`config.mk`:
```
export PLATFORM = ihp-sg13g2
export DESIGN_NAME = deserializer_flat
export DESIGN_NICKNAME = d
export VERILOG_FILES = /design/src/rtl/deserializer_if.sv /design/src/rtl/deserializer.sv /design/src/flat_wrapper.sv
export SDC_FILE = /design/constraint.sdc
export NUM_CORES = 1
export LEC_CHECK = 0
export ABC_AREA = 1
export BUFFER_PORTS_ARGS = -buffer_cell sg13g2_buf_2
export CAP_MARGIN = 0
export CORE_MARGIN = 30
export CORE_UTILIZATION = 50
export DETAILED_ROUTE_END_ITERATION = 7
export GPL_TIMING_DRIVEN = 0
export HOLD_SLACK_MARGIN = 0.1
export PLACE_DENSITY = 0.74
export SKIP_LAST_GASP = 1
export SYNTH_ARGS = -nofsm -noshare
export SYNTH_HDL_FRONTEND = slang
export SYNTH_SLANG_ARGS = --single-unit
```
`constraint.sdc`:
```
create_clock -name clk_i -period 1.1 [get_ports clk_i]
set_input_delay 0.275 -clock clk_i [delete_from_list [all_inputs] [get_ports clk_i]]
set_output_delay 0.275 -clock clk_i [all_outputs]
set_load 0.01 [all_outputs]
```
`src/rtl/deserializer_if.sv`:
```
// Serial-in / word-out bundle between the link endpoint and downstream parallel logic.
// master = deserializer side (drives the word outputs), slave = the environment around it.
interface deserializer_if #(
    parameter int DATA_W = 16,
    parameter int LEN_W  = $clog2(DATA_W) + 1
);
    logic              ser_data_i;
    logic              ser_data_val_i;
    logic [DATA_W-1:0] deser_data_o;
    logic [LEN_W-1:0]  deser_len_o;
    logic              deser_data_val_o;
    logic              deser_data_ready_i;
    logic              overrun_o;
    logic              busy_o;

    modport master (
        input  ser_data_i, ser_data_val_i, deser_data_ready_i,
        output deser_data_o, deser_len_o, deser_data_val_o, overrun_o, busy_o
    );

    modport slave (
        output ser_data_i, ser_data_val_i, deser_data_ready_i,
        input  deser_data_o, deser_len_o, deser_data_val_o, overrun_o, busy_o
    );
endinterface

```
`src/rtl/deserializer.sv`:
```
// MSB-first serial to left-aligned word; full word valid the cycle after its last bit, partial the cycle after the gap.
// One-entry output register with simultaneous accept/load; a word completing against a held, unaccepted word is dropped and pulses overrun_o.
module deserializer #(
    parameter int DATA_W = 16,
    parameter int LEN_W  = $clog2(DATA_W) + 1
) (
    input  logic           clk_i,
    input  logic           arst_n_i,
    deserializer_if.master bus
);
    localparam int CNT_W = $clog2(DATA_W);

    logic [DATA_W-1:0] r_sh;
    logic [CNT_W-1:0]  r_cnt;
    logic [DATA_W-1:0] r_dat;
    logic [LEN_W-1:0]  r_len;
    logic              r_val;
    logic              r_ovr;

    logic              w_last;
    logic              w_full;
    logic              w_part;
    logic              w_done;
    logic              w_load;
    logic [LEN_W-1:0]  w_shamt;
    logic [DATA_W-1:0] w_word;
    logic [LEN_W-1:0]  w_len;

    assign w_last  = (r_cnt == CNT_W'(DATA_W - 1));
    assign w_full  = bus.ser_data_val_i && w_last;
    assign w_part  = !bus.ser_data_val_i && (r_cnt != '0);
    assign w_done  = w_full || w_part;
    assign w_load  = w_done && (!r_val || bus.deser_data_ready_i);

    // Partial frames hold their cnt bits at the bottom of r_sh; shift them up to the MSB.
    assign w_shamt = LEN_W'(DATA_W) - LEN_W'(r_cnt);
    assign w_word  = w_full ? {r_sh[DATA_W-2:0], bus.ser_data_i} : (r_sh << w_shamt);
    assign w_len   = w_full ? LEN_W'(DATA_W) : LEN_W'(r_cnt);

    always_ff @(posedge clk_i or negedge arst_n_i) begin
        if (!arst_n_i) begin
            r_sh  <= '0;
            r_cnt <= '0;
        end else if (bus.ser_data_val_i) begin
            r_sh  <= {r_sh[DATA_W-2:0], bus.ser_data_i};
            r_cnt <= w_last ? '0 : r_cnt + CNT_W'(1);
        end else if (w_part) begin
            r_cnt <= '0;
        end
    end

    always_ff @(posedge clk_i or negedge arst_n_i) begin
        if (!arst_n_i) begin
            r_dat <= '0;
            r_len <= '0;
            r_val <= 1'b0;
            r_ovr <= 1'b0;
        end else begin
            r_ovr <= w_done && !w_load;
            if (w_load) begin
                r_dat <= w_word;
                r_len <= w_len;
                r_val <= 1'b1;
            end else if (r_val && bus.deser_data_ready_i) begin
                r_val <= 1'b0;
            end
        end
    end

    assign bus.deser_data_o     = r_dat;
    assign bus.deser_len_o      = r_len;
    assign bus.deser_data_val_o = r_val;
    assign bus.overrun_o        = r_ovr;
    assign bus.busy_o           = (r_cnt != '0);
endmodule

```
`src/flat_wrapper.sv`:
```
// flat-port wrapper written by rule: the top's interface ports become plain ports
module deserializer_flat 
#(
    parameter int DATA_W = 16,
    parameter int LEN_W  = $clog2(DATA_W) + 1
)
  (clk_i, arst_n_i, bus_ser_data_i, bus_ser_data_val_i, bus_deser_data_ready_i, bus_deser_data_o, bus_deser_len_o, bus_deser_data_val_o, bus_overrun_o, bus_busy_o);
  deserializer_if #(.DATA_W(DATA_W), .LEN_W(LEN_W)) bus_i ();
  input  logic clk_i;
  input  logic arst_n_i;
  input wire logic [$bits(bus_i.ser_data_i)-1:0] bus_ser_data_i;
  input wire logic [$bits(bus_i.ser_data_val_i)-1:0] bus_ser_data_val_i;
  input wire logic [$bits(bus_i.deser_data_ready_i)-1:0] bus_deser_data_ready_i;
  output wire logic [$bits(bus_i.deser_data_o)-1:0] bus_deser_data_o;
  output wire logic [$bits(bus_i.deser_len_o)-1:0] bus_deser_len_o;
  output wire logic [$bits(bus_i.deser_data_val_o)-1:0] bus_deser_data_val_o;
  output wire logic [$bits(bus_i.overrun_o)-1:0] bus_overrun_o;
  output wire logic [$bits(bus_i.busy_o)-1:0] bus_busy_o;
  assign bus_i.ser_data_i = bus_ser_data_i;
  assign bus_i.ser_data_val_i = bus_ser_data_val_i;
  assign bus_i.deser_data_ready_i = bus_deser_data_ready_i;
  assign bus_deser_data_o = bus_i.deser_data_o;
  assign bus_deser_len_o = bus_i.deser_len_o;
  assign bus_deser_data_val_o = bus_i.deser_data_val_o;
  assign bus_overrun_o = bus_i.overrun_o;
  assign bus_busy_o = bus_i.busy_o;
  deserializer #(.DATA_W(DATA_W), .LEN_W(LEN_W)) u_core (.clk_i(clk_i), .arst_n_i(arst_n_i), .bus(bus_i));
endmodule
```
`ihp-sg13g2_excerpts/config.mk`:
```
# Some lines of ihp-sg13g2/config.mk
# The design's config.mk overrides what is set with ?=.
export DONT_USE_CELLS += \
sg13g2_lgcp_1 \
sg13g2_sighold \
sg13g2_slgcp_1 \
sg13g2_dfrbp_2
export IO_PLACER_V ?= Metal2
export IO_PLACER_H ?= Metal3
export MIN_ROUTING_LAYER    ?= Metal2
export MAX_ROUTING_LAYER    ?= Metal5
```
`ihp-sg13g2_excerpts/tech.lef`:
```
# Some lines of ihp-sg13g2/lef/sg13g2_tech.lef
LAYER Metal1
  TYPE ROUTING ;
  DIRECTION HORIZONTAL ;
  PITCH 0.42 ;
  WIDTH 0.16 ;
END Metal1
LAYER Metal2
  TYPE ROUTING ;
  DIRECTION VERTICAL ;
  PITCH 0.48 ;
  WIDTH 0.20 ;
END Metal2
LAYER Metal3
  TYPE ROUTING ;
  DIRECTION HORIZONTAL ;
  PITCH 0.42 ;
  WIDTH 0.20 ;
END Metal3
LAYER Metal4
  TYPE ROUTING ;
  DIRECTION VERTICAL ;
  PITCH 0.48 ;
  WIDTH 0.20 ;
END Metal4
LAYER Metal5
  TYPE ROUTING ;
  DIRECTION HORIZONTAL ;
  PITCH 0.42 ;
  WIDTH 0.20 ;
END Metal5
# Some lines of ihp-sg13g2/lef/sg13g2_stdcell.lef
SITE CoreSite
  CLASS CORE ;
  SIZE 0.48 BY 3.78 ;
END CoreSite
```
`ihp-sg13g2_excerpts/setRC.tcl`:
```
# Some lines of ihp-sg13g2/setRC.tcl
# Resistance in kohm and capacitance in pF, per um of wire. Final timing uses extracted values instead.
set_layer_rc -layer Metal2 -resistance 2.53519E-03 -capacitance 1.69121E-04
set_layer_rc -layer Metal3 -resistance 1.54329E-03 -capacitance 1.82832E-04
set_layer_rc -layer Metal4 -resistance 6.31424E-04 -capacitance 1.66454E-04
set_layer_rc -layer Metal5 -resistance 6.84051E-04 -capacitance 8.57431E-05
set_wire_rc -signal -resistance 2.07259E-03 -capacitance 1.73072E-04
set_wire_rc -clock -resistance 2.48603E-03 -capacitance 1.44812E-04
```
`ihp-sg13g2_excerpts/cells.lib`:
```
/* Parts of the Liberty data used for synthesis and timing (excerpt, values as in the source).
   Cells: for some kinds of gate, the type with the most instances after synthesis of the first run.
   It also covers part of the worst setup path after layout of the first run. Some of that path's
   arcs have their delay table, in full. The other tables are samples, cut to their first index
   points. Other cells, attributes and tables are omitted. */
/* ihp-sg13g2/lib/sg13g2_stdcell_typ_1p20V_25C.lib */
library (sg13g2_stdcell_typ_1p20V_25C) {
  delay_model : table_lookup;
  capacitive_load_unit (1,pf);
  leakage_power_unit : "1pW";
  time_unit : "1ns";
  voltage_unit : "1V";
  input_threshold_pct_fall : 50;
  input_threshold_pct_rise : 50;
  nom_temperature : 25;
  nom_voltage : 1.2;
  output_threshold_pct_fall : 50;
  output_threshold_pct_rise : 50;
  slew_lower_threshold_pct_fall : 20;
  slew_lower_threshold_pct_rise : 20;
  slew_upper_threshold_pct_fall : 80;
  slew_upper_threshold_pct_rise : 80;
  operating_conditions (sg13g2_stdcell_typ_1p20V_25C) {
    process : 1;
    temperature : 25;
    voltage : 1.2;
  }
  lu_table_template (TIMING_DELAY_7x7ds1) {
    variable_1 : input_net_transition;
    variable_2 : total_output_net_capacitance;
  }
  power_lut_template (passive_POWER_7x1ds1) {
    variable_1 : input_transition_time;
  }
  cell (sg13g2_buf_16) {
    area : 45.36;
    pin (X) {
      direction : "output";
      function : "A";
      timing () {
        related_pin : "A";
        timing_sense : positive_unate;
        timing_type : combinational;
        cell_fall (TIMING_DELAY_7x7ds1) {
          index_1 ("0.0186, 0.0966, 0.174, 0.3294, 0.6408, 1.263, 2.5074");
          index_2 ("0.001, 0.3744, 0.624, 1.0368, 1.728, 2.88, 4.8");
          values ( \
            "0.0631229, 0.12956, 0.165312, 0.223308, 0.320019, 0.480939, 0.749005", \
            "0.100157, 0.167888, 0.203552, 0.261638, 0.358405, 0.519348, 0.78702", \
            "0.124746, 0.194519, 0.230303, 0.288416, 0.385101, 0.546034, 0.813954", \
            "0.160312, 0.234926, 0.270804, 0.328902, 0.425571, 0.586231, 0.854067", \
            "0.208986, 0.292811, 0.329244, 0.386726, 0.482565, 0.643289, 0.910704", \
            "0.26891, 0.367907, 0.406347, 0.464199, 0.560185, 0.719694, 0.985989", \
            "0.346639, 0.465055, 0.50836, 0.569306, 0.66554, 0.826143, 1.0922" \
          );
        }
      }
    }
    pin (A) {
      direction : "input";
      capacitance : 0.0170499;
    }
  }
  cell (sg13g2_dfrbpq_1) {
    area : 48.9888;
    cell_leakage_power : 510.516;
    pin (Q) {
      direction : "output";
      function : "IQ";
    }
    pin (CLK) {
      direction : "input";
      capacitance : 0.00276968;
      internal_power () {
        rise_power (passive_POWER_7x1ds1) {
          index_1 ("0.0186, 0.0966, 0.174");
          values ( \
            "0.0110468, 0.0106605, 0.0106869" \
          );
        }
      }
    }
    pin (D) {
      direction : "input";
      capacitance : 0.00141962;
    }
    pin (RESET_B) {
      direction : "input";
      capacitance : 0.00508666;
    }
    ff (IQ,IQN) {
      clear : "RESET_B'";
      clocked_on : "CLK";
      next_state : "D";
    }
  }
  cell (sg13g2_inv_1) {
    area : 5.4432;
    cell_leakage_power : 63.0032;
    pin (Y) {
      direction : "output";
      function : "!(A)";
    }
    pin (A) {
      direction : "input";
      capacitance : 0.00286745;
    }
  }
  cell (sg13g2_nand2_1) {
    area : 7.2576;
    cell_leakage_power : 81.2456;
    pin (Y) {
      direction : "output";
      function : "!(A*B)";
    }
    pin (A) {
      direction : "input";
      capacitance : 0.00288593;
    }
    pin (B) {
      direction : "input";
      capacitance : 0.00297812;
    }
  }
  cell (sg13g2_nand2_2) {
    area : 10.8864;
    pin (Y) {
      direction : "output";
      function : "!(A*B)";
      timing () {
        related_pin : "B";
        timing_sense : negative_unate;
        timing_type : combinational;
        cell_fall (TIMING_DELAY_7x7ds1) {
          index_1 ("0.0186, 0.0966, 0.174, 0.3294, 0.6408, 1.263, 2.5074");
          index_2 ("0.001, 0.0468, 0.078, 0.1296, 0.216, 0.36, 0.6");
          values ( \
            "0.0335398, 0.133185, 0.199677, 0.309473, 0.493418, 0.799786, 1.31017", \
            "0.0573555, 0.170153, 0.237361, 0.347459, 0.53152, 0.838136, 1.34871", \
            "0.0707263, 0.201703, 0.271956, 0.383336, 0.567648, 0.874229, 1.38559", \
            "0.0874377, 0.253501, 0.332187, 0.450887, 0.638709, 0.946017, 1.45676", \
            "0.109149, 0.33448, 0.431088, 0.567201, 0.771483, 1.08904, 1.60204", \
            "0.141235, 0.454795, 0.580609, 0.752435, 0.993675, 1.34648, 1.8855", \
            "0.190172, 0.620193, 0.797667, 1.02807, 1.33693, 1.76615, 2.37824" \
          );
        }
      }
    }
    pin (A) {
      direction : "input";
      capacitance : 0.00559162;
    }
    pin (B) {
      direction : "input";
      capacitance : 0.00571313;
    }
  }
  cell (sg13g2_nor2_1) {
    area : 7.2576;
    cell_leakage_power : 82.9235;
    pin (Y) {
      direction : "output";
      function : "!(A+B)";
    }
    pin (A) {
      direction : "input";
      capacitance : 0.00304068;
    }
    pin (B) {
      direction : "input";
      capacitance : 0.00291906;
    }
  }
  cell (sg13g2_o21ai_1) {
    area : 9.072;
    cell_leakage_power : 126.64;
    pin (Y) {
      direction : "output";
      function : "!((A1+A2)*B1)";
    }
    pin (A1) {
      direction : "input";
      capacitance : 0.00337155;
    }
    pin (A2) {
      direction : "input";
      capacitance : 0.0033406;
    }
    pin (B1) {
      direction : "input";
      capacitance : 0.00320963;
    }
  }
}
```
Use of the excerpt's cells after synthesis of the first run
{"cell_type": "nand2_1", "count": 95, "area_um2": 689.5}
{"cell_type": "dfrbpq_1", "count": 43, "area_um2": 2106.5}
{"cell_type": "inv_1", "count": 30, "area_um2": 163.3}
{"cell_type": "nor2_1", "count": 28, "area_um2": 203.2}
{"cell_type": "o21ai_1", "count": 24, "area_um2": 217.7}
{"cell_type": "nand2_2", "count": 4, "area_um2": 43.5}
{"cell_type": "buf_16", "count": 1, "area_um2": 45.4}
{"cell_type": "other types (16)", "count": 88, "area_um2": 879.9}
{"cell_type": "total", "count": 313, "area_um2": 4349.0}

Cell delays on the worst setup path of the routed design of the first run
Loads are pin plus wire capacitance. Wire resistance can move a delay away from a plain table lookup.
{"block": "layout_path_start", "kind": "reg2out", "launch_clk_at_ns": 0.2365}
{"cell_type": "dfrbpq_2", "arc": "CLK->Q", "edges": "rise->fall", "input_wire_delay_ns": 0.0000, "in_slew_ns": 0.0499, "fanout": 2, "output_load_pF": 0.0254, "arc_delay_ns": 0.2150}
{"cell_type": "buf_16", "arc": "A->X", "edges": "fall->fall", "input_wire_delay_ns": 0.0003, "in_slew_ns": 0.0515, "fanout": 3, "output_load_pF": 0.0181, "arc_delay_ns": 0.0818}
{"cell_type": "nor2_2", "arc": "A->Y", "edges": "fall->rise", "input_wire_delay_ns": 0.0003, "in_slew_ns": 0.0206, "fanout": 5, "output_load_pF": 0.0269, "arc_delay_ns": 0.1169}
{"cell_type": "nand2_2", "arc": "B->Y", "edges": "rise->fall", "input_wire_delay_ns": 0.0004, "in_slew_ns": 0.1242, "fanout": 2, "output_load_pF": 0.0128, "arc_delay_ns": 0.0928}
{"cell_type": "inv_2", "arc": "A->Y", "edges": "fall->rise", "input_wire_delay_ns": 0.0002, "in_slew_ns": 0.0584, "fanout": 2, "output_load_pF": 0.0156, "arc_delay_ns": 0.0514}
{"cell_type": "nand2_2", "arc": "A->Y", "edges": "rise->fall", "input_wire_delay_ns": 0.0003, "in_slew_ns": 0.0444, "fanout": 3, "output_load_pF": 0.0103, "arc_delay_ns": 0.0565}
{"cell_type": "buf_1", "arc": "A->X", "edges": "fall->fall", "input_wire_delay_ns": 0.0001, "in_slew_ns": 0.0576, "fanout": 1, "output_load_pF": 0.0069, "arc_delay_ns": 0.0837}
{"cell_type": "buf_2", "arc": "A->X", "edges": "fall->fall", "input_wire_delay_ns": 0.0001, "in_slew_ns": 0.0314, "fanout": 1, "output_load_pF": 0.0176, "arc_delay_ns": 0.0891}
{"block": "layout_capture", "t_arrival_ns": 1.0257, "t_required_ns": 0.8250, "path_slack_ns": -0.2007}

==> summary.txt, run 1 <==
Setup path
  • R2r startpoint: u_core.r_cnt[0]
  • Worst-path maximum fanout: 5
  • CP Launch Point: u_core.r_cnt[0]
  • CP arrival: between 1 and 1.5 ns
  • Setup crit start kind: flop
  • Worst Setup Path Type: flop to primary output
  • Setup crit end kind: primary output
  • Worst Path Required: 0.82 ns

Detailed routing
  • Vias: ~2500
  • Detailed-route wire length: 9.76 mm
  • Metal4 routed WL: 601 µm
  • Drt wl/cell: 23.2 µm
  • Final ANT Viol Nets: 0
  • DRC viols: 0
  • Initial DRC Count: 165
  • Metal3 Wirelength: 4.27 mm
  • Via density: 5.92
  • WL Metal2: 4.88 mm
  • DRT Pass-1 Iters: 4

Placed design
  • IO Port Bufs: 27
  • Routability cong.: 0.501
  • DP Area: 4760 µm²
  • DP Wirelength: 6.65 mm
  • Dpl cells: approximately 360
  • Setup slack at placement: -0.496 ns

STA
  • Slew @ Worst Pin: ~0.23 ns
  • Max-fanout violation count: 0
  • Final Hold Viols: 0
  • RSZ-0062 raised after global routing: yes
  • Final period utilization: 118%
  • Setup violators final: 22
  • Slew Limit Fails: 0
  • Slew HR: 90.8%
  • Worst Skew: about 0.0076 ns
  • Fin worst setup slack: -0.201 ns
  • Peak Freq: 769 MHz
  • Post-layout min period: between 1 and 1.5 ns
  • Worst hold margin: between 0.2 and 0.25 ns
  • Fin Setup TNS: -3.37 ns

Power
  • Switching power total: approximately 0.92 mW
  • Static leakage: 212 nW
  • Sw frac: 23.0%
  • Power density cells: 705 nW/µm²
  • Max VDD drop: 6.16 mV
  • Clock share of power: 17.0%
  • Int Pwr: approximately 3.1 mW
  • Comb power frac: 22.6%
  • Sequential Power Share: 60.4%

Die
  • Core box area: 8400 µm²
  • DIE AREA: approximately 23000 µm²
  • Row count: 24
  • IO Count: 29
  • Initial core utilization: 51.7%
  • Die X: 153 µm
  • Well Taps: 0
  • Die Ht: 153 µm

Clock network
  • CTS buffer count: 9
  • TritonCTS clock tree: done
  • Root Driver: buf_4
  • Worst-path clk slew: ~0.050 ns
  • Post-CTS Hold Buffers: 0
  • H-tree levels: 3
  • Max clock buf depth: 2
  • Worst skew pair latency: 0.24 ns
  • Clock sink count: 43

Yosys
  • Synth area leader: dfrbpq_1
  • Xor and xnor area share after synthesis: 1.00%
  • Synthesis Warnings: 1
  • Top-area cell type share of the netlist area: between 40% and 50%
  • Sequential share of the synthesized area: 48.4%
  • Synth area leaders: dfrbpq_1, nand2_1, nand3_1, o21ai_1, nor2_1
  • Syn Area/Cell: 13.9 µm²
  • Compound-cell area share of the yosys netlist: under 10%
  • Mapped cell area: 4350 µm²
  • Net Count, Synth: 318
  • Yosys reg bits: 43
  • Distinct cells, synth: 23
  • Syn Inst Count: around 310
  • Largest family of logic cells by synthesized area: simple AND/OR/NAND/NOR gates
  • Proportion of synthesized area in mux cells: 0%
  • Simple-gate share of the synthesized area: 33.0%

Status
  • Violated checks: negative setup slack
  • Status: finished with violations

Final layout
  • Final Non-Filler Cells: between 400 and 500
  • Share of layout cells above drive strength 1: 26.0%
  • Post-route cell area: 5660 µm²
  • Final-stage net count: 422
  • Commonest non-fill, non-tap cell in the layout: nand2_1
  • Area growth from synthesis to layout: 30.2%
  • Most frequent cells in the layout: nand2_1, buf_1, dfrbpq_1
  • Antenna Cells: 0

Min path
  • Hold_sp: bus_ser_data_i
  • Hold Path Class: input port to flop

Global route
  • Vias in the first global route: 2517
  • Largest net degree at the start of global routing: 9
  • Initial antenna violation count: 0
  • Global Route Usage Sum: 5.71%
  • Grt ovf: 0
  • First-pass GRT wire length: 15.6 mm

Job
  • Maximum Capacitance Violations: 0
==> stage by stage <==
step           util [%]  power, mW
2_1_floorplan         -       2.86
3_3_place_gp       54.8       3.07
3_5_place_dp       56.6       3.11
4_1_cts            67.1       3.96
5_1_grt            67.4       4.16
6_report           67.4       4.00
==> sequential cells by signal, indices dropped and copies added (netlist names) <==
name and count:
u_core.bus.deser_data_o 16, u_core.bus.deser_len_o 5, u_core.r_cnt 4, u_core.bus.deser_data_val_o 1
u_core.r_sh 16, u_core.bus.overrun_o 1
==> synthesized netlist by cell type (all sizes together) <==
cell	instances
a21oi	10
nand2b	6
nor3	5
buf	14
nor2	31
nor2b	2
nand3	37
o21ai	24
and2	1
a22oi	2
a21o	5
dfrbpq	43
nand2	99
inv	31
xnor2	3
==> cells by family after synthesis <==
family	Yosys count
simple gates	181
compound gates	41
xor+xnor	3
flops	43
buf+inv	45
==> worst max-delay path: stages (launching register included) <==
cell,delay [ns]
dfrbpq_2,0.21
buf_16,0.08
nor2_2,0.12
nand2_2,0.09
inv_2,0.05
nand2_2,0.06
buf_1,0.08
buf_2,0.09
==> power by group through the flow <==
stage	registers, mW	logic [mW]	clock network (mW)
after floorplan	2.44	0.417	0
after global placement	2.43	0.638	0
after detailed placement	2.44	0.672	0
after CTS	2.41	0.867	0.682
after global routing	2.42	0.988	0.744
final	2.41	0.903	0.680
==> repair_timing <==
item | 4_1_cts | 5_1_grt
gates cloned | 0 | 0
setup buffers | 51 | 9
pin swaps | 24 | 12
resized for setup | 61 | 13
endpoints found under the setup margin | 22 | 26
==> cell type report <==
| cell class | instances | area [µm²] |
|---|---|---|
| fillers | 412 | 2740 |
| repair buffers | 94 | 1000 |
| clock inverters | 5 | 27.2 |
| inverters | 31 | 181 |
| multi-input cells | 225 | 1980 |
| plain buffers | 13 | 227 |
| flip-flops and latches | 43 | 2110 |
| clock buffers | 9 | 131 |
==> routing by layer <==
metal | GRT usage (%) | vias up | share of wire (%)
Metal5 | 0 | - | 0.10
Metal4 | 0.629 | 2 | 6.2
Metal3 | 8.92 | 95 | 44
Metal2 | 13.9 | 1142 | 50
Metal1 | - | 1246 | -
==> worst paths after layout <==
kind / end / slack (ns) / cells after the start
setup / recovery: bus_busy_o / -0.20 / 7
hold / removal: u_core.r_sh[0] / 0.23 / 3
setup reg to reg: u_core.bus.deser_data_o[6] / -0.20 / 11
hold reg to reg: u_core.r_sh[15] / 0.29 / 2
max in group asynchronous: u_core.bus.deser_len_o[4] / 0.29 / 4
min in group asynchronous: u_core.bus.deser_data_o[12] / 0.51 / 3
(Power assumes the default switching activity.)
==> run 2, diff against run 1 <==
- SKIP_LAST_GASP: 1 -> unset
==> summary.txt, run 2 (synthesized netlist as in run 1, its figures left out) <==
Clock network
  • Max clock buf depth: 2 (unchanged)
  • Root Driver: buf_4 (unchanged)
  • Clock sink count: 43 (unchanged)
  • Worst skew pair latency: 0.23 ns (was 0.24 ns)
  • TritonCTS clock tree: done (unchanged)
  • H-tree levels: 3 (unchanged)
  • Worst-path clk slew: 0.05 ns (about the same)
  • CTS buffer count: 9 (unchanged)
  • Post-CTS Hold Buffers: 0 (unchanged)

Global route
  • GR Util Metal4: 0.172% (was 0.629%)
  • Largest net degree at the start of global routing: 9 (unchanged)
  • Grt ovf: 0 (unchanged)
  • Initial antenna violation count: 0 (unchanged)
  • First-pass GRT wire length: 15.7 mm (was 15.6 mm)
  • Metal3 GRT Util: 8.87% (was 8.92%)
  • Vias in the first global route: 2508 (was 2517)
  • Top Usage Layer GRT: Metal2 (unchanged)
  • Metal2 Use GR: 14.6% (was 13.9%)
  • Global Route Usage Sum: 5.76% (was 5.71%)

Power
  • Comb power frac: 24.6% (was 22.6%)
  • Int Pwr: 3.13 mW (was 3.08 mW)
  • Sw frac: 23.5% (was 23.0%)
  • Switching power total: 0.961 mW (was 0.919 mW)
  • Power density cells: 694 nW/µm² (was 705 nW/µm²)
  • Sequential Power Share: 59.0% (was 60.4%)
  • Clock share of power: 16.4% (was 17.0%)
  • Max VDD drop: 6.28 mV (was 6.16 mV)
  • Static leakage: 206 nW (was 212 nW)

STA
  • Worst hold margin: 0.228 ns (about the same)
  • Slew HR: 90.3% (was 90.8%)
  • Final period utilization: 120% (was 118%)
  • Max-fanout violation count: 0 (unchanged)
  • Slew @ Worst Pin: 0.243 ns (was 0.230 ns)
  • Peak Freq: 756 MHz (was 769 MHz)
  • Setup violators final: 22 (unchanged)
  • Final Hold Viols: 0 (unchanged)
  • Slew Limit Fails: 0 (unchanged)
  • RSZ-0062 raised after global routing: yes (unchanged)
  • Fin worst setup slack: -0.223 ns (was -0.201 ns)
  • Post-layout min period: 1.32 ns (was 1.30 ns)
  • Worst Skew: 0.00551 ns (was 0.00760 ns)

Detailed routing
  • WL Metal2: 5.22 mm (was 4.88 mm)
  • Drt wl/cell: 24.6 µm (was 23.2 µm)
  • DRT Pass-1 Iters: 4 (unchanged)
  • Via density: 5.98 (was 5.92)
  • Initial DRC Count: 241 (was 165)
  • Final ANT Viol Nets: 0 (unchanged)
  • Metal3 Wirelength: 4.37 mm (was 4.27 mm)
  • Vias: 2591 (was 2485)
  • Metal4 routed WL: 1.05 mm (was 601 µm)
  • DRC viols: 0 (unchanged)
  • Detailed-route wire length: 10.6 mm (was 9.76 mm)

Die
  • Die X: 153 µm (unchanged)
  • Initial core utilization: 51.7% (unchanged)
  • DIE AREA: 23500 µm² (unchanged)
  • Row count: 24 (unchanged)
  • Die Ht: 153 µm (unchanged)
  • IO Count: 29 (unchanged)
  • Core box area: 8400 µm² (unchanged)
  • Well Taps: 0 (unchanged)

Final layout
  • Commonest non-fill, non-tap cell in the layout: nand2_1 (unchanged)
  • Final Non-Filler Cells: 433 (was 420)
  • Area growth from synthesis to layout: 35.6% (was 30.2%)
  • Final-stage net count: 435 (was 422)
  • Most frequent cells in the layout: nand2_1, buf_1, buf_2 (was nand2_1, buf_1, dfrbpq_1)
  • Post-route cell area: 5900 µm² (was 5660 µm²)
  • Antenna Cells: 0 (unchanged)
  • Share of layout cells above drive strength 1: 28.9% (was 26.0%)

Placed design
  • Dpl cells: 361 (unchanged)
  • DP Wirelength: 6.65 mm (unchanged)
  • IO Port Bufs: 27 (unchanged)
  • Routability cong.: 0.501 (unchanged)
  • DP Area: 4760 µm² (unchanged)

Setup path
  • R2R setup slack: -0.22 ns (was -0.20 ns)
  • Worst Setup Path Type: flop to flop (was flop to primary output)
  • CP Launch Point: u_core.r_cnt[0] (unchanged)
  • CP arrival: 1.43 ns (was 1.03 ns)
  • Worst Path Required: 1.21 ns (was 0.82 ns)
  • Worst-path maximum fanout: 8 (was 5)
  • Setup crit end kind: flop (was primary output)
  • R2r startpoint: u_core.r_cnt[0] (unchanged)
  • Setup crit start kind: flop (unchanged)
  • R2R cell count: 12 (was 11)

Min path
  • Hold-critical path depth: 3 (unchanged)
  • Hold Path Class: input port to flop (unchanged)
  • Hold_sp: bus_ser_data_i (unchanged)

Job
  • Maximum Capacitance Violations: 0 (unchanged)

Status
  • Violated checks: negative setup slack (unchanged)
  • Status: finished with violations (unchanged)
run 2: final cells by class:
| class | count | area, µm² |
|---|---|---|
| multi-input combinational | 225 | 2010 |
| sequential | 43 | 2110 |
| clock buffer | 9 | 131 |
| timing repair buffer | 108 | 1190 |
| buffer | 12 | 232 |
| fill | 383 | 2510 |
| inverter | 31 | 191 |
| clock inverter | 5 | 27.2 |
run 2: through the flow:
| stage | setup WS [ns] | TNS (ns) | utilization [%] | total power [mW] |
|---|---|---|---|---|
| after floorplan | -0.00228 | -0.00228 | - | 2.86 |
| after global routing | -0.276 | -5.06 | 70.2 | 4.25 |
| after global placement | -0.160 | -2.68 | 54.8 | 3.07 |
| final | -0.223 | -3.76 | 70.2 | 4.09 |
| after CTS | -0.122 | -1.84 | 67.3 | 3.97 |
| after detailed placement | -0.496 | -7.50 | 56.6 | 3.11 |
run 2: worst max-delay path, stage by stage (launching register included):
cell and delay, ns:
dfrbpq_2 0.22, nand2_2 0.06, nor2_2 0.07, buf_1 0.08, nand2_2 0.06, nand2_2 0.04, nand3_1 0.12, buf_2 0.13
buf_2 0.08, nor2b_2 0.13, buf_1 0.11, nand2_1 0.06, nand3_1 0.04
run 2: metal layers:
layer / share of wire (%) / up-vias
Metal1: - / 1278
Metal2: 49 / 1141
Metal3: 41 / 172
Metal4: 9.9 / 0
Metal5: 0 / -
run 2: power by group through the flow:
stage	logic, mW	clock network (mW)	registers, mW
after global routing	1.08	0.741	2.43
final	1.01	0.673	2.41
after detailed placement	0.672	0	2.44
after global placement	0.638	0	2.43
after CTS	0.871	0.682	2.41
after floorplan	0.417	0	2.44
run 2: final timing paths:
path	to
max	u_core.bus.deser_data_o[12]
min	u_core.r_sh[0]
max reg2reg	u_core.bus.deser_data_o[12]
min reg2reg	u_core.r_sh[15]
max in group asynchronous	u_core.bus.deser_len_o[4]
min in group asynchronous	u_core.bus.deser_data_o[12]
run 2: repair_timing:
item,4_1_cts,5_1_grt
setup buffers,51,23
cloned,0,0
endpoints found under the setup margin,22,26
resized for setup,64,35
pin swaps,27,24
==> run 3, diff against run 2 <==
- CORE_UTILIZATION: 50 -> 30
- PLACE_DENSITY: 0.74 -> 0.48
==> summary.txt, run 3 (synthesized netlist as in run 1, its figures left out) <==
Clock network
  • Worst-path clk slew: 0.05 ns (about the same)
  • Clock sink count: 43 (unchanged)
  • Worst skew pair latency: 0.23 ns (about the same)
  • Max clock buf depth: 2 (unchanged)
  • CTS buffer count: 9 (unchanged)
  • H-tree levels: 3 (unchanged)
  • Root Driver: buf_4 (unchanged)
  • Post-CTS Hold Buffers: 0 (unchanged)
  • TritonCTS clock tree: done (unchanged)

Setup path
  • Worst Setup Path Type: flop to primary output (was flop to flop)
  • CP peak stage delay: 0.21 ns (was 0.22 ns)
  • Critical path buffer and inverter count: 4 (unchanged)
  • Setup crit start kind: flop (unchanged)
  • Critical Path, Cell by Cell: buf_16, nor2_2, nand2_2, inv_2, nand2_2, buf_1, buf_2 (was nand2_2, nor2_2, buf_1, nand2_2, nand2_2, nand3_1, buf_2, buf_2, nor2b_2, buf_1, nand2_1, nand3_1)
  • CP arrival: 0.99 ns (was 1.43 ns)
  • Worst path slowest cell: dfrbpq_2 (unchanged)
  • Worst-path maximum fanout: 6 (was 8)
  • Worst Path Required: 0.82 ns (was 1.21 ns)
  • Crit path top cell by count: nand2_2 (unchanged)
  • Setup crit end kind: primary output (was flop)
  • CP delay by family, top: buffers and inverters (was simple AND/OR/NAND/NOR gates)

Power
  • Clock share of power: 17.0% (was 16.4%)
  • Switching power total: 0.929 mW (was 0.961 mW)
  • Sequential Power Share: 59.6% (was 59.0%)
  • Static leakage: 550 nW (was 206 nW)
  • Pwr Total: 4.05 mW (was 4.09 mW)
  • Power density cells: 694 nW/µm² (about the same)
  • Int Pwr: 3.12 mW (was 3.13 mW)
  • Comb power frac: 23.4% (was 24.6%)
  • Max VDD drop: 9.19 mV (was 6.28 mV)
  • Sw frac: 23.0% (was 23.5%)

STA
  • Fin worst setup slack: -0.162 ns (was -0.223 ns)
  • RSZ-0062 raised after global routing: yes (unchanged)
  • Final Hold Viols: 0 (unchanged)
  • Slew @ Worst Pin: 0.233 ns (was 0.243 ns)
  • Slew HR: 90.7% (was 90.3%)
  • Slew Limit Fails: 0 (unchanged)
  • Fin Setup TNS: -2.70 ns (was -3.76 ns)
  • Post-layout min period: 1.26 ns (was 1.32 ns)
  • Final period utilization: 115% (was 120%)
  • Max-fanout violation count: 0 (unchanged)
  • Worst Skew: 0.00507 ns (was 0.00551 ns)
  • Peak Freq: 792 MHz (was 756 MHz)
  • Setup violators final: 23 (was 22)

Detailed routing
  • Vias: 2324 (was 2591)
  • Drt wl/cell: 23.4 µm (was 24.6 µm)
  • Metal3 Wirelength: 4.57 mm (was 4.37 mm)
  • DRT Pass-1 Iters: 4 (unchanged)
  • Metal4 routed WL: 210 µm (was 1.05 mm)
  • Final ANT Viol Nets: 0 (unchanged)
  • DRC viols: 0 (unchanged)
  • Initial DRC Count: 52 (was 241)
  • WL Metal2: 5.16 mm (was 5.22 mm)
  • Detailed-route wire length: 9.93 mm (was 10.6 mm)
  • Via density: 5.48 (was 5.98)

Final layout
  • Antenna Cells: 0 (unchanged)
  • Final-stage net count: 426 (was 435)
  • Share of layout cells above drive strength 1: 28.3% (was 28.9%)
  • Most frequent cells in the layout: nand2_1, buf_1, buf_2 (unchanged)
  • Seq. cell area: 2110 µm² (unchanged)
  • Fill cell count: 892 (was 383)
  • Commonest non-fill, non-tap cell in the layout: nand2_1 (unchanged)
  • Area growth from synthesis to layout: 34.1% (was 35.6%)
  • Multi-input gate area: 1990 µm² (was 2010 µm²)

Die
  • Die X: 180 µm (was 153 µm)
  • Well Taps: 0 (unchanged)
  • Initial core utilization: 30.9% (was 51.7%)
  • Die Ht: 180 µm (was 153 µm)
  • DIE AREA: 32500 µm² (was 23500 µm²)
  • Core box area: 14100 µm² (was 8400 µm²)
  • Row count: 31 (was 24)
  • IO Count: 29 (unchanged)

Placed design
  • Routability cong.: 0.492 (was 0.501)
  • DP Wirelength: 7.32 mm (was 6.65 mm)
  • IO Port Bufs: 27 (unchanged)

Job
  • Maximum Capacitance Violations: 0 (unchanged)

Global route
  • Vias in the first global route: 2397 (was 2508)
  • Largest net degree at the start of global routing: 9 (unchanged)
  • Initial antenna violation count: 0 (unchanged)
  • First-pass GRT wire length: 15.2 mm (was 15.7 mm)
  • Global Route Usage Sum: 4.11% (was 5.76%)
  • Grt ovf: 0 (unchanged)

Min path
  • Hold Path Class: input port to flop (unchanged)

Status
  • Violated checks: negative setup slack (unchanged)
  • Status: finished with violations (unchanged)
-- run 3: worst paths after layout --
path,from,endpoint,slack (ns),depth (start not counted)
max reg2reg,u_core.r_cnt[0],u_core.bus.deser_data_o[13],-0.15,10
min in group asynchronous,arst_n_i,u_core.r_sh[3],0.43,2
min,bus_ser_data_i,u_core.r_sh[0],0.23,3
max,u_core.r_cnt[0],bus_busy_o,-0.16,7
max in group asynchronous,arst_n_i,u_core.bus.deser_data_o[14],0.15,4
min reg2reg,u_core.r_sh[14],u_core.r_sh[15],0.29,2
-- run 3: area by class of cell --
class | count | area share (%)
buffer | 12 | 4.11
clock buffer | 9 | 2.24
clock inverter | 5 | 0.467
inverter | 31 | 3.33
multi-input combinational | 225 | 34.1
sequential | 43 | 36.2
timing repair buffer | 99 | 19.5
-- run 3: per-stage QoR --
stage / area, µm² / utilization, % / hold WS (ns) / instances / setup WS, ns
after floorplan: 4360 / - / 0.262 / 313 / -0.00228
after global placement: 4600 / 32.7 / 0.271 / 340 / -0.203
after detailed placement: 4750 / 33.8 / 0.274 / 360 / -0.516
after CTS: 5610 / 39.9 / 0.214 / 417 / -0.161
after global routing: 5830 / 41.5 / 0.217 / 424 / -0.268
final: 5830 / 41.5 / 0.230 / 424 / -0.162
-- run 3: what timing repair did --
| action | CTS | global route |
|---|---|---|
| pin swaps | 25 | 22 |
| gates resized for setup | 70 | 26 |
| setup endpoints to repair | 22 | 32 |
| gates cloned | 0 | 0 |
| setup buffers | 44 | 18 |
-- run 3: power by group through the flow --
stage	sequential [mW]	combinational, mW	clock [mW]
final	2.41	0.947	0.689
after global routing	2.42	1.05	0.781
after CTS	2.41	0.889	0.725
after detailed placement	2.44	0.689	0
after global placement	2.44	0.659	0
after floorplan	2.44	0.417	0
-- run 3: worst register-to-register path, delay by kind of cell (launching register included) --
family / cells / stage delay (ns)
buffers and inverters: 4 / 0.44
XOR/XNOR: 1 / 0.12
AND/OR/NAND/NOR: 5 / 0.38
flip-flops: 1 / 0.21
-- run 3: per-layer routing --
layer	global-route usage, %	vias to the layer above	share of wire, %
Metal1	-	1249	-
Metal2	9.67	1034	52
Metal3	7.04	41	46
Metal4	0	0	2.1
Metal5	0	-	0
